<file path="src/rtl/pipe_pkg.sv">
// rtl/pipe_pkg.sv - shared types and per-stage bundle widths for pipeline stage registers
package pipe_pkg;

   typedef enum logic [1:0] {
      EMPTY = 2'd0,
      ONE   = 2'd1,
      FULL  = 2'd2
   } state_t;

   typedef enum logic [1:0] {
      IF_ID  = 2'd0,
      ID_EX  = 2'd1,
      EX_MEM = 2'd2,
      MEM_WB = 2'd3
   } stage_t;

   localparam int IF_ID_DATA_W  = 64;
   localparam int IF_ID_CTRL_W  = 1;
   localparam int ID_EX_DATA_W  = 106;
   localparam int ID_EX_CTRL_W  = 9;
   localparam int EX_MEM_DATA_W = 69;
   localparam int EX_MEM_CTRL_W = 4;
   localparam int MEM_WB_DATA_W = 69;
   localparam int MEM_WB_CTRL_W = 2;

   function automatic int stage_data_w(stage_t s);
      case (s)
         IF_ID:   return IF_ID_DATA_W;
         ID_EX:   return ID_EX_DATA_W;
         EX_MEM:  return EX_MEM_DATA_W;
         default: return MEM_WB_DATA_W;
      endcase
   endfunction

   function automatic int stage_ctrl_w(stage_t s);
      case (s)
         IF_ID:   return IF_ID_CTRL_W;
         ID_EX:   return ID_EX_CTRL_W;
         EX_MEM:  return EX_MEM_CTRL_W;
         default: return MEM_WB_CTRL_W;
      endcase
   endfunction

endpackage

</file>
<file path="src/rtl/pipe_stage_reg_if.sv">
// rtl/pipe_stage_reg_if.sv - valid/ready handshake carrying a data and a control bundle
interface pipe_stage_reg_if
   import pipe_pkg::*;
#(
   parameter int DATA_W = stage_data_w(EX_MEM),
   parameter int CTRL_W = stage_ctrl_w(EX_MEM)
);
   logic              valid;
   logic              ready;
   logic [DATA_W-1:0] data;
   logic [CTRL_W-1:0] ctrl;

   modport master (output valid, data, ctrl, input ready);
   modport slave  (input valid, data, ctrl, output ready);
endinterface

</file>
<file path="src/rtl/pipe_entry.sv">
// rtl/pipe_entry.sv - one valid+data+ctrl holding register with load and clear
module pipe_entry #(
   parameter int DATA_W = 69,
   parameter int CTRL_W = 4
) (
   input  logic              clk,
   input  logic              rst,
   input  logic              load,
   input  logic              clear,
   input  logic              d_valid,
   input  logic [DATA_W-1:0] d_data,
   input  logic [CTRL_W-1:0] d_ctrl,
   output logic              valid,
   output logic [DATA_W-1:0] data,
   output logic [CTRL_W-1:0] ctrl
);
   // Clearing keeps data but zeroes ctrl so a bubble can never write state downstream.
   always_ff @(posedge clk or posedge rst) begin
      if (rst) begin
         valid <= 1'b0;
         data  <= '0;
         ctrl  <= '0;
      end else if (clear) begin
         valid <= 1'b0;
         ctrl  <= '0;
      end else if (load) begin
         valid <= d_valid;
         data  <= d_data;
         ctrl  <= d_ctrl;
      end
   end
endmodule

</file>
<file path="src/rtl/pipe_stage_reg.sv">
// rtl/pipe_stage_reg.sv - pipeline stage register with 2-entry skid buffer and flush-to-bubble
module pipe_stage_reg
   import pipe_pkg::*;
#(
   parameter int DATA_W = stage_data_w(EX_MEM),
   parameter int CTRL_W = stage_ctrl_w(EX_MEM)
) (
   input  logic                    clk,
   input  logic                    rst,
   input  logic                    flush,
   pipe_stage_reg_if.slave         in_if,
   pipe_stage_reg_if.master        out_if,
   output logic [1:0]              occupancy
);
   state_t            state_q;
   state_t            state_d;
   logic              in_ready;
   logic              acc;
   logic              drn;
   logic              main_load_in;
   logic              main_load_skid;
   logic              main_clr;
   logic              skid_load;
   logic              skid_clr;
   logic              main_valid;
   logic [DATA_W-1:0] main_data;
   logic [CTRL_W-1:0] main_ctrl;
   logic              skid_valid;
   logic [DATA_W-1:0] skid_data;
   logic [CTRL_W-1:0] skid_ctrl;

   // Ready comes only from registered state, keeping out_ready off the upstream path.
   assign in_ready = (state_q != FULL);
   assign acc      = in_if.valid & in_ready;
   assign drn      = main_valid & out_if.ready;

   always_ff @(posedge clk or posedge rst) begin
      if (rst) state_q <= EMPTY;
      else     state_q <= state_d;
   end

   always_comb begin
      state_d = state_q;
      if (flush) begin
         state_d = EMPTY;
      end else begin
         case (state_q)
            EMPTY:   if (acc) state_d = ONE;
            ONE:     if (acc && !drn) state_d = FULL;
                     else if (!acc && drn) state_d = EMPTY;
            FULL:    if (drn) state_d = ONE;
            default: state_d = EMPTY;
         endcase
      end
   end

   always_comb begin
      main_load_in   = 1'b0;
      main_load_skid = 1'b0;
      main_clr       = 1'b0;
      skid_load      = 1'b0;
      skid_clr       = 1'b0;
      if (flush) begin
         main_clr = 1'b1;
         skid_clr = 1'b1;
      end else begin
         case (state_q)
            EMPTY: main_load_in = acc;
            ONE: begin
               skid_load    = acc & ~drn;
               main_load_in = acc & drn;
               main_clr     = ~acc & drn;
            end
            FULL: begin
               main_load_skid = drn;
               skid_clr       = drn;
            end
            default: begin
               main_clr = 1'b1;
               skid_clr = 1'b1;
            end
         endcase
      end
      in_if.ready  = in_ready;
      out_if.valid = main_valid;
      out_if.data  = main_data;
      out_if.ctrl  = main_valid ? main_ctrl : '0;
      occupancy    = state_q;
   end

   pipe_entry #(.DATA_W(DATA_W), .CTRL_W(CTRL_W)) u_main (
      .clk     (clk),
      .rst     (rst),
      .load    (main_load_in | main_load_skid),
      .clear   (main_clr),
      .d_valid (main_load_skid ? skid_valid : 1'b1),
      .d_data  (main_load_skid ? skid_data : in_if.data),
      .d_ctrl  (main_load_skid ? skid_ctrl : in_if.ctrl),
      .valid   (main_valid),
      .data    (main_data),
      .ctrl    (main_ctrl)
   );

   pipe_entry #(.DATA_W(DATA_W), .CTRL_W(CTRL_W)) u_skid (
      .clk     (clk),
      .rst     (rst),
      .load    (skid_load),
      .clear   (skid_clr),
      .d_valid (1'b1),
      .d_data  (in_if.data),
      .d_ctrl  (in_if.ctrl),
      .valid   (skid_valid),
      .data    (skid_data),
      .ctrl    (skid_ctrl)
   );
endmodule
</file>
<file path="src/flat_wrapper.sv">
// flat-port wrapper written by rule: the top's interface ports become plain ports
module pipe_stage_reg_flat import pipe_pkg::*;
#(
   parameter int DATA_W = stage_data_w(EX_MEM),
   parameter int CTRL_W = stage_ctrl_w(EX_MEM)
)
  (clk, rst, flush, occupancy, in_if_valid, in_if_data, in_if_ctrl, in_if_ready, out_if_valid, out_if_data, out_if_ctrl, out_if_ready);
  pipe_stage_reg_if #(.DATA_W(DATA_W), .CTRL_W(CTRL_W)) in_if_i ();
  pipe_stage_reg_if #(.DATA_W(DATA_W), .CTRL_W(CTRL_W)) out_if_i ();
  input  logic clk;
  input  logic rst;
  input  logic flush;
  output logic [1:0] occupancy;
  input wire logic [$bits(in_if_i.valid)-1:0] in_if_valid;
  input wire logic [$bits(in_if_i.data)-1:0] in_if_data;
  input wire logic [$bits(in_if_i.ctrl)-1:0] in_if_ctrl;
  output wire logic [$bits(in_if_i.ready)-1:0] in_if_ready;
  output wire logic [$bits(out_if_i.valid)-1:0] out_if_valid;
  output wire logic [$bits(out_if_i.data)-1:0] out_if_data;
  output wire logic [$bits(out_if_i.ctrl)-1:0] out_if_ctrl;
  input wire logic [$bits(out_if_i.ready)-1:0] out_if_ready;
  assign in_if_i.valid = in_if_valid;
  assign in_if_i.data = in_if_data;
  assign in_if_i.ctrl = in_if_ctrl;
  assign in_if_ready = in_if_i.ready;
  assign out_if_valid = out_if_i.valid;
  assign out_if_data = out_if_i.data;
  assign out_if_ctrl = out_if_i.ctrl;
  assign out_if_i.ready = out_if_ready;
  pipe_stage_reg #(.DATA_W(DATA_W), .CTRL_W(CTRL_W)) u_core (.clk(clk), .rst(rst), .flush(flush), .in_if(in_if_i), .out_if(out_if_i), .occupancy(occupancy));
endmodule
</file>
<file path="config.mk">
export PLATFORM = asap7
export DESIGN_NAME = pipe_stage_reg_flat
export DESIGN_NICKNAME = d
export VERILOG_FILES = /design/src/rtl/pipe_pkg.sv /design/src/rtl/pipe_stage_reg_if.sv /design/src/rtl/pipe_entry.sv /design/src/rtl/pipe_stage_reg.sv /design/src/flat_wrapper.sv
export SDC_FILE = /design/constraint.sdc
export NUM_CORES = 1
export LEC_CHECK = 0
export BUFFER_PORTS_ARGS = -buffer_cell BUFx4_ASAP7_75t_R
export CAP_MARGIN = 20
export CORE_UTILIZATION = 30
export CORNER = TC
export CTS_BUF_LIST = BUFx16f_ASAP7_75t_R
export DETAILED_ROUTE_END_ITERATION = 16
export GPL_TIMING_DRIVEN = 1
export SYNTH_ARGS = -nofsm -noshare
export SYNTH_HDL_FRONTEND = slang
export SYNTH_SLANG_ARGS = --single-unit
</file>
<file path="constraint.sdc">
# times in ps, capacitances in fF
create_clock -name clk -period 1240 [get_ports clk]
set_clock_uncertainty 15 [all_clocks]
set_input_delay 124 -clock clk [delete_from_list [all_inputs] [get_ports clk]]
set_output_delay 124 -clock clk [all_outputs]
set_load 5 [all_outputs]
</file>
==> run_results.csv, run 1 <==
group,metric,value,unit
critical_path,startpoint_type,"register",
timing,max_freq,2.07,GHz
timing,slew_viol_final,72,
clock_network,htreeDepth,4,
logic_synthesis,synth_area_leaders,"DFFASRHQNx1, OA21x2, NAND2x1",
critical_path,end_kind,"register",
layout,fillCellCount,1660,
timing,fin_crit,483,ps
clock_network,cts_tree,"built",
drt,via_per_inst,6.53,
logic_synthesis,synthArstFlopShare,1.00,
drt,drt_iter0_markers,181,
global_route,grt_pass1_wl,3.53,mm
placement,place_ws,734,ps
logic_synthesis,ys.flop_type,"DFFASRHQNx1",
logic_synthesis,yosysSeqAreaShare,0.548,
logic_synthesis,post_synth_and_or_nand_nor_area_fraction,0.120,
critical_path,cp.arrival,505,ps
logic_synthesis,synth_cells,653,
placement,portBuffers,154,
logic_synthesis,synth_compound_area_frac,0.233,
timing,whs,42.3,ps
logic_synthesis,synth_fa_ha_area_frac,0,
layout,syn_to_final_growth,27.3,%
global_route,grtUsageTotal,0.0653,
clock_network,cts-root-buf,"BUFx16f",
logic_synthesis,netlist.area_leader.share,0.548,
floorplan,die_y,20.6,um
critical_path,crit_fanout,109,
drt,ant_nets,0,
drt,dr.pass1.iters,4,
power_and_ir_drop,power.leakage,95.4,nW
logic_synthesis,ys_warn_count,1,
layout,layout-drive-gt1-share,0.400,
timing,setup_violations,0,
timing,tns,0,ps
run_status,run_status,"finished, violations left",
global_route,grt-ovfl-total,0,
timing,finalHoldViolations,0,
critical_path,cp.required,1263,ps
critical_path,crit_type,"register to register",
logic_synthesis,yosys.area_share.xor_xnor,0,
drt,wl_m2,855,um
clock_network,cts_setup_buffers,0,
floorplan,coreArea,340,um2
floorplan,chipWidth,20.6,um
logic_synthesis,ys_seq_elements,150,
clock_network,max-clock-path-buffers,2,
floorplan,rows,68,
drt,routed-wl-m3,1.07,mm
drt,m4WireLength,164,um
logic_synthesis,yosys-top-cells-count,"DFFASRHQNx1, INVx1, NAND2x1",
power_and_ir_drop,peakVddDrop,1.62,mV
layout,fin_cells,1085,
drt,vias,7088,
global_route,grt_max_degree,110,
run_status,violations,"max-slew violations",
logic_synthesis,syn_avg_cell_area,0.159,um2
timing,tightest_slew,436,ps
floorplan,initial_core_util,0.305,
timing,final.period_utilization,0.389,
logic_synthesis,synth.most_common_cell,"DFFASRHQNx1",
timing,timing.slew.headroom,-0.361,
logic_synthesis,synth_comb_area_leader,"compound AO/OA/AOI/OAI gates",
layout,insertedDiodeCount,0,
placement,gp_congestion,0.529,
timing,rsz0062_at_grt,"false",
drt,routed_wl,2.23,mm
clock_network,cts_buffers,17,
clock_network,clkSlewWorstSetupHoldPaths,13,ps
run,cap_violations,0,
clock_network,ctsResizeCount,0,
clock_network,clkSinkCount,150,
timing,setup_ws,757,ps
floorplan,fp.dieArea,424,um2
clock_network,cts_hold_buf,0,
logic_synthesis,yosysUniqueCellTypes,26,
drt,wire_per_inst,2.06,um
power_and_ir_drop,power_density,3980,nW/um2
layout,final_nets,1014,
placement,dp.cells,1053,
global_route,grt_pass1_vias,6738,
clock_network,insertion_delay,62,ps
layout,multi_input_area,36.7,um2
drt,route.detailed.drc,0,
floorplan,io_pins,155,
logic_synthesis,syn_area,104,um2
logic_synthesis,synth_top_cell_by_area,"DFFASRHQNx1",
placement,dpl.hpwl,1.41,mm
worst_hold_path,hold_path.class,"register to register",
layout,seqCellArea,56.9,um2
registers in the layout, summed over array words and instances (netlist names):
register and flops:
u_core.u_main.ctrl 4, u_core.u_skid.valid 1, u_core.u_main.valid 1, u_core.u_main.data 69, u_core.u_skid.data 69, u_core.u_skid.ctrl 4, u_core.occupancy 2
cell families after synthesis:
family	count (synthesis)
DFF	150
other	1
AOI/OAI and AO/OA	204
and+or+nand+nor	141
buffers and inverters	157
layout by cell type (no fill, tap or decap), types with 29 or more instances in the layout:
master,instances
BUFx4,154
DFFASRHQNx1,150
TIEHIx1,150
INVx1,111
NAND2x1,87
OA21x2,77
OA211x2,45
AOI21x1,40
OR2x2,30
OA222x2,29
metrics by stage:
step	power (mW)	area, um2	utilization
after floorplan	0.321	110	-
after CTS	0.530	132	0.388
after global placement	0.364	126	0.369
after detailed placement	0.365	126	0.369
final	0.526	132	0.388
after global routing	0.543	132	0.388
final timing paths:
check | startpoint | endpoint | slack [ps] | depth (start not counted)
min in group asynchronous | rst | u_core.u_main.data[47]$_DFFE_PP0P_ | 87 | 2
min reg2reg | u_core.u_main.data[47]$_DFFE_PP0P_ | u_core.u_main.data[47]$_DFFE_PP0P_ | 42 | 1
max reg2reg | u_core.u_main.valid$_DFFE_PP0P_ | u_core.u_skid.data[64]$_DFFE_PP0P_ | 757 | 6
max in group asynchronous | rst | u_core.u_main.data[48]$_DFFE_PP0P_ | 905 | 3
max | u_core.u_main.valid$_DFFE_PP0P_ | u_core.u_skid.data[64]$_DFFE_PP0P_ | 757 | 6
min | u_core.u_main.data[47]$_DFFE_PP0P_ | u_core.u_main.data[47]$_DFFE_PP0P_ | 42 | 1
cell type report:
type / count / area share
Inverter: 111 / 0.0386
Timing Repair Buffer: 161 / 0.124
Multi-Input combinational cell: 345 / 0.277
Tie cell: 150 / 0.0497
Clock inverter: 15 / 0.00839
Sequential cell: 150 / 0.430
Clock buffer: 17 / 0.0413
Tap cell: 136 / 0.0300
power breakdown:
part	internal (mW)	leakage (nW)	switching, mW
sequential	0.188	28.0	0.0216
clock	0.0980	9.87	0.0655
combinational	0.0756	57.6	0.0768
total	0.362	95.4	0.164
metal layers:
metal / vias to the layer above / track usage / part of all wire
M7: - / 0 / 0
M6: 0 / 0 / 0
M5: 0 / 0.0325 / 0.062
M4: 120 / 0.0218 / 0.073
M3: 368 / 0.125 / 0.48
M2: 4017 / 0.142 / 0.38
M1: 2583 / - / -
critical path: stages (launching register included):
cell	delay, ps
DFFASRHQNx1	105
INVx8	18
AND2x4	25
OR4x1	40
BUFx6f	36
NAND2x1	58
OA21x2	31
Note: power is estimated with default switching activity, not from simulation.
==> run 2, diff against run 1 <==
Clock period 1240 ps to 405 ps, I/O delays scaled along.
==> run_results.csv, run 2 (same netlist as run 1, synthesis figures left out) <==
group,metric,value,unit
run_status,run_status,"finished clean",
power_and_ir_drop,power_density,11700,nW/um2
layout,final_common_cell,"BUFx4",
layout,largest_registers,"u_core.u_main.data (69), u_core.u_skid.data (69)",
power_and_ir_drop,p_sw,0.506,mW
timing,max_freq,2.81,GHz
global_route,grt-ovfl-total,0,
floorplan,rows,68,
worst_hold_path,hold_path.class,"primary input to register",
floorplan,chipWidth,20.6,um
run,cap_violations,0,
power_and_ir_drop,power.leakage,103,nW
drt,route.detailed.drc,0,
floorplan,fp.dieArea,424,um2
global_route,grt_pass1_vias,7185,
drt,wl_m2,859,um
clock_network,htreeDepth,4,
power_and_ir_drop,clock_power_share,0.308,
placement,portBuffers,154,
drt,vias,7356,
critical_path,cp.arrival,379,ps
timing,final.period_utilization,0.878,
power_and_ir_drop,p_int,1.12,mW
floorplan,die_y,20.6,um
timing,finalHoldViolations,0,
power_and_ir_drop,finalPower,1.62,mW
drt,m4WireLength,153,um
critical_path,worstPathCellList,"BUFx3 -> INVx8 -> AND2x4 -> OR4x1 -> BUFx6f -> NAND2x1 -> OA21x2",
layout,final_cell_mix,"BUFx4, DFFASRHQNx1, TIEHIx1, INVx1, NAND2x1",
critical_path,critPathSlowestCell,"DFFASRHQNx1",
clock_network,insertion_delay,60,ps
clock_network,ctsResizeCount,0,
critical_path,crit_fanout,40,
drt,routed_wl,2.27,mm
clock_network,clkSlewWorstSetupHoldPaths,12,ps
floorplan,initial_core_util,0.305,
drt,drt_iter0_markers,203,
power_and_ir_drop,seqPwrFrac,0.395,
timing,fin_crit,356,ps
power_and_ir_drop,sw_frac_of_total,0.312,
placement,place_ws,66.3,ps
placement,gp_congestion,0.544,
timing,tightest_slew,159,ps
layout,layout-drive-gt1-share,0.448,
layout,fin_cells,1164,
floorplan,coreArea,340,um2
drt,routed-wl-m3,1.15,mm
critical_path,startpoint_type,"register",
placement,dp.cells,1063,
clock_network,cts_buffers,17,
power_and_ir_drop,peakVddDrop,4.15,mV
timing,rsz0062_at_grt,"false",
clock_network,max-clock-path-buffers,2,
critical_path,end_kind,"register",
drt,via_per_inst,6.32,
power_and_ir_drop,pwr-share-comb,0.298,
global_route,grt_pass1_wl,3.67,mm
critical_path,critPathMaxStageDelay,71,ps
clock_network,cts_tree,"built",
clock_network,cts_setup_buffers,0,
layout,final_design_area_no_fill,139,um2
clock_network,cts-root-buf,"BUFx16f",
timing,timing.slew.headroom,0.504,
timing,slew_viol_final,0,
floorplan,io_pins,155,
placement,dpl.hpwl,1.51,mm
placement,placed_area,127,um2
global_route,grtUsageTotal,0.0674,
timing,whs,5.30,ps
drt,wire_per_inst,1.95,um
clock_network,cts_hold_buf,70,
layout,fin_util,0.408,
layout,insertedDiodeCount,0,
timing,setup_ws,49.3,ps
drt,ant_nets,0,
layout,final_nets,1094,
critical_path,crit_type,"register to register",
timing,setup_violations,0,
drt,dr.pass1.iters,4,
timing,tns,0,ps
clock_network,clkSinkCount,150,
critical_path,cp.required,428,ps
global_route,grt_max_degree,86,
layout,syn_to_final_growth,33.6,%
==> run 2: final timing paths <==
kind / to / slack, ps / startpoint / cells after the start
worst min register to register: u_core.u_main.data[44]$_DFFE_PP0P_ / 42 / u_core.u_main.data[44]$_DFFE_PP0P_ / 1
min in group asynchronous: u_core.u_main.data[38]$_DFFE_PP0P_ / 6 / rst / 2
worst max register to register: u_core.u_skid.data[46]$_DFFE_PP0P_ / 49 / u_core.u_main.valid$_DFFE_PP0P_ / 7
worst min-delay path: u_core.u_main.data[50]$_DFFE_PP0P_ / 5 / in_if_data[50] / 2
max in group asynchronous: u_core.occupancy[1]$_DFFE_PP0P_ / 262 / rst / 3
worst max-delay path: u_core.u_skid.data[46]$_DFFE_PP0P_ / 49 / u_core.u_main.valid$_DFFE_PP0P_ / 7
==> run 2: cell type report <==
class | count | area [um2]
clock inverters | 14 | 1.06
well taps | 136 | 3.97
tie cells | 150 | 6.56
inverters | 111 | 5.10
fillers | 1658 | 201
multi-input cells | 345 | 36.7
clock buffers | 17 | 5.45
repair buffers | 241 | 22.9
flip-flops and latches | 150 | 56.9
==> run 2: power by group through the flow <==
stage	logic [mW]	clock network, mW	registers [mW]
2_1_floorplan	0.341	0	0.640
3_3_place_gp	0.471	0	0.648
3_5_place_dp	0.473	0	0.648
4_1_cts	0.486	0.507	0.641
5_1_grt	0.506	0.520	0.648
6_report	0.483	0.500	0.641
==> run 2: worst max-delay path: cells and delay by family, from the launching register on <==
kind	cells	cell delay, ps
DFF	1	71
AOI/OAI and AO/OA	1	26
buffers and inverters	3	82
and+or+nand+nor	3	103
==> run 2: metal layers <==
| metal | share of wire | up-vias | track usage |
|---|---|---|---|
| M4 | 0.067 | 125 | 0.0188 |
| M3 | 0.50 | 371 | 0.139 |
| M1 | - | 2742 | - |
| M2 | 0.38 | 4118 | 0.144 |
| M7 | 0 | - | 0 |
| M6 | 0 | 0 | 0 |
| M5 | 0.049 | 0 | 0.0278 |
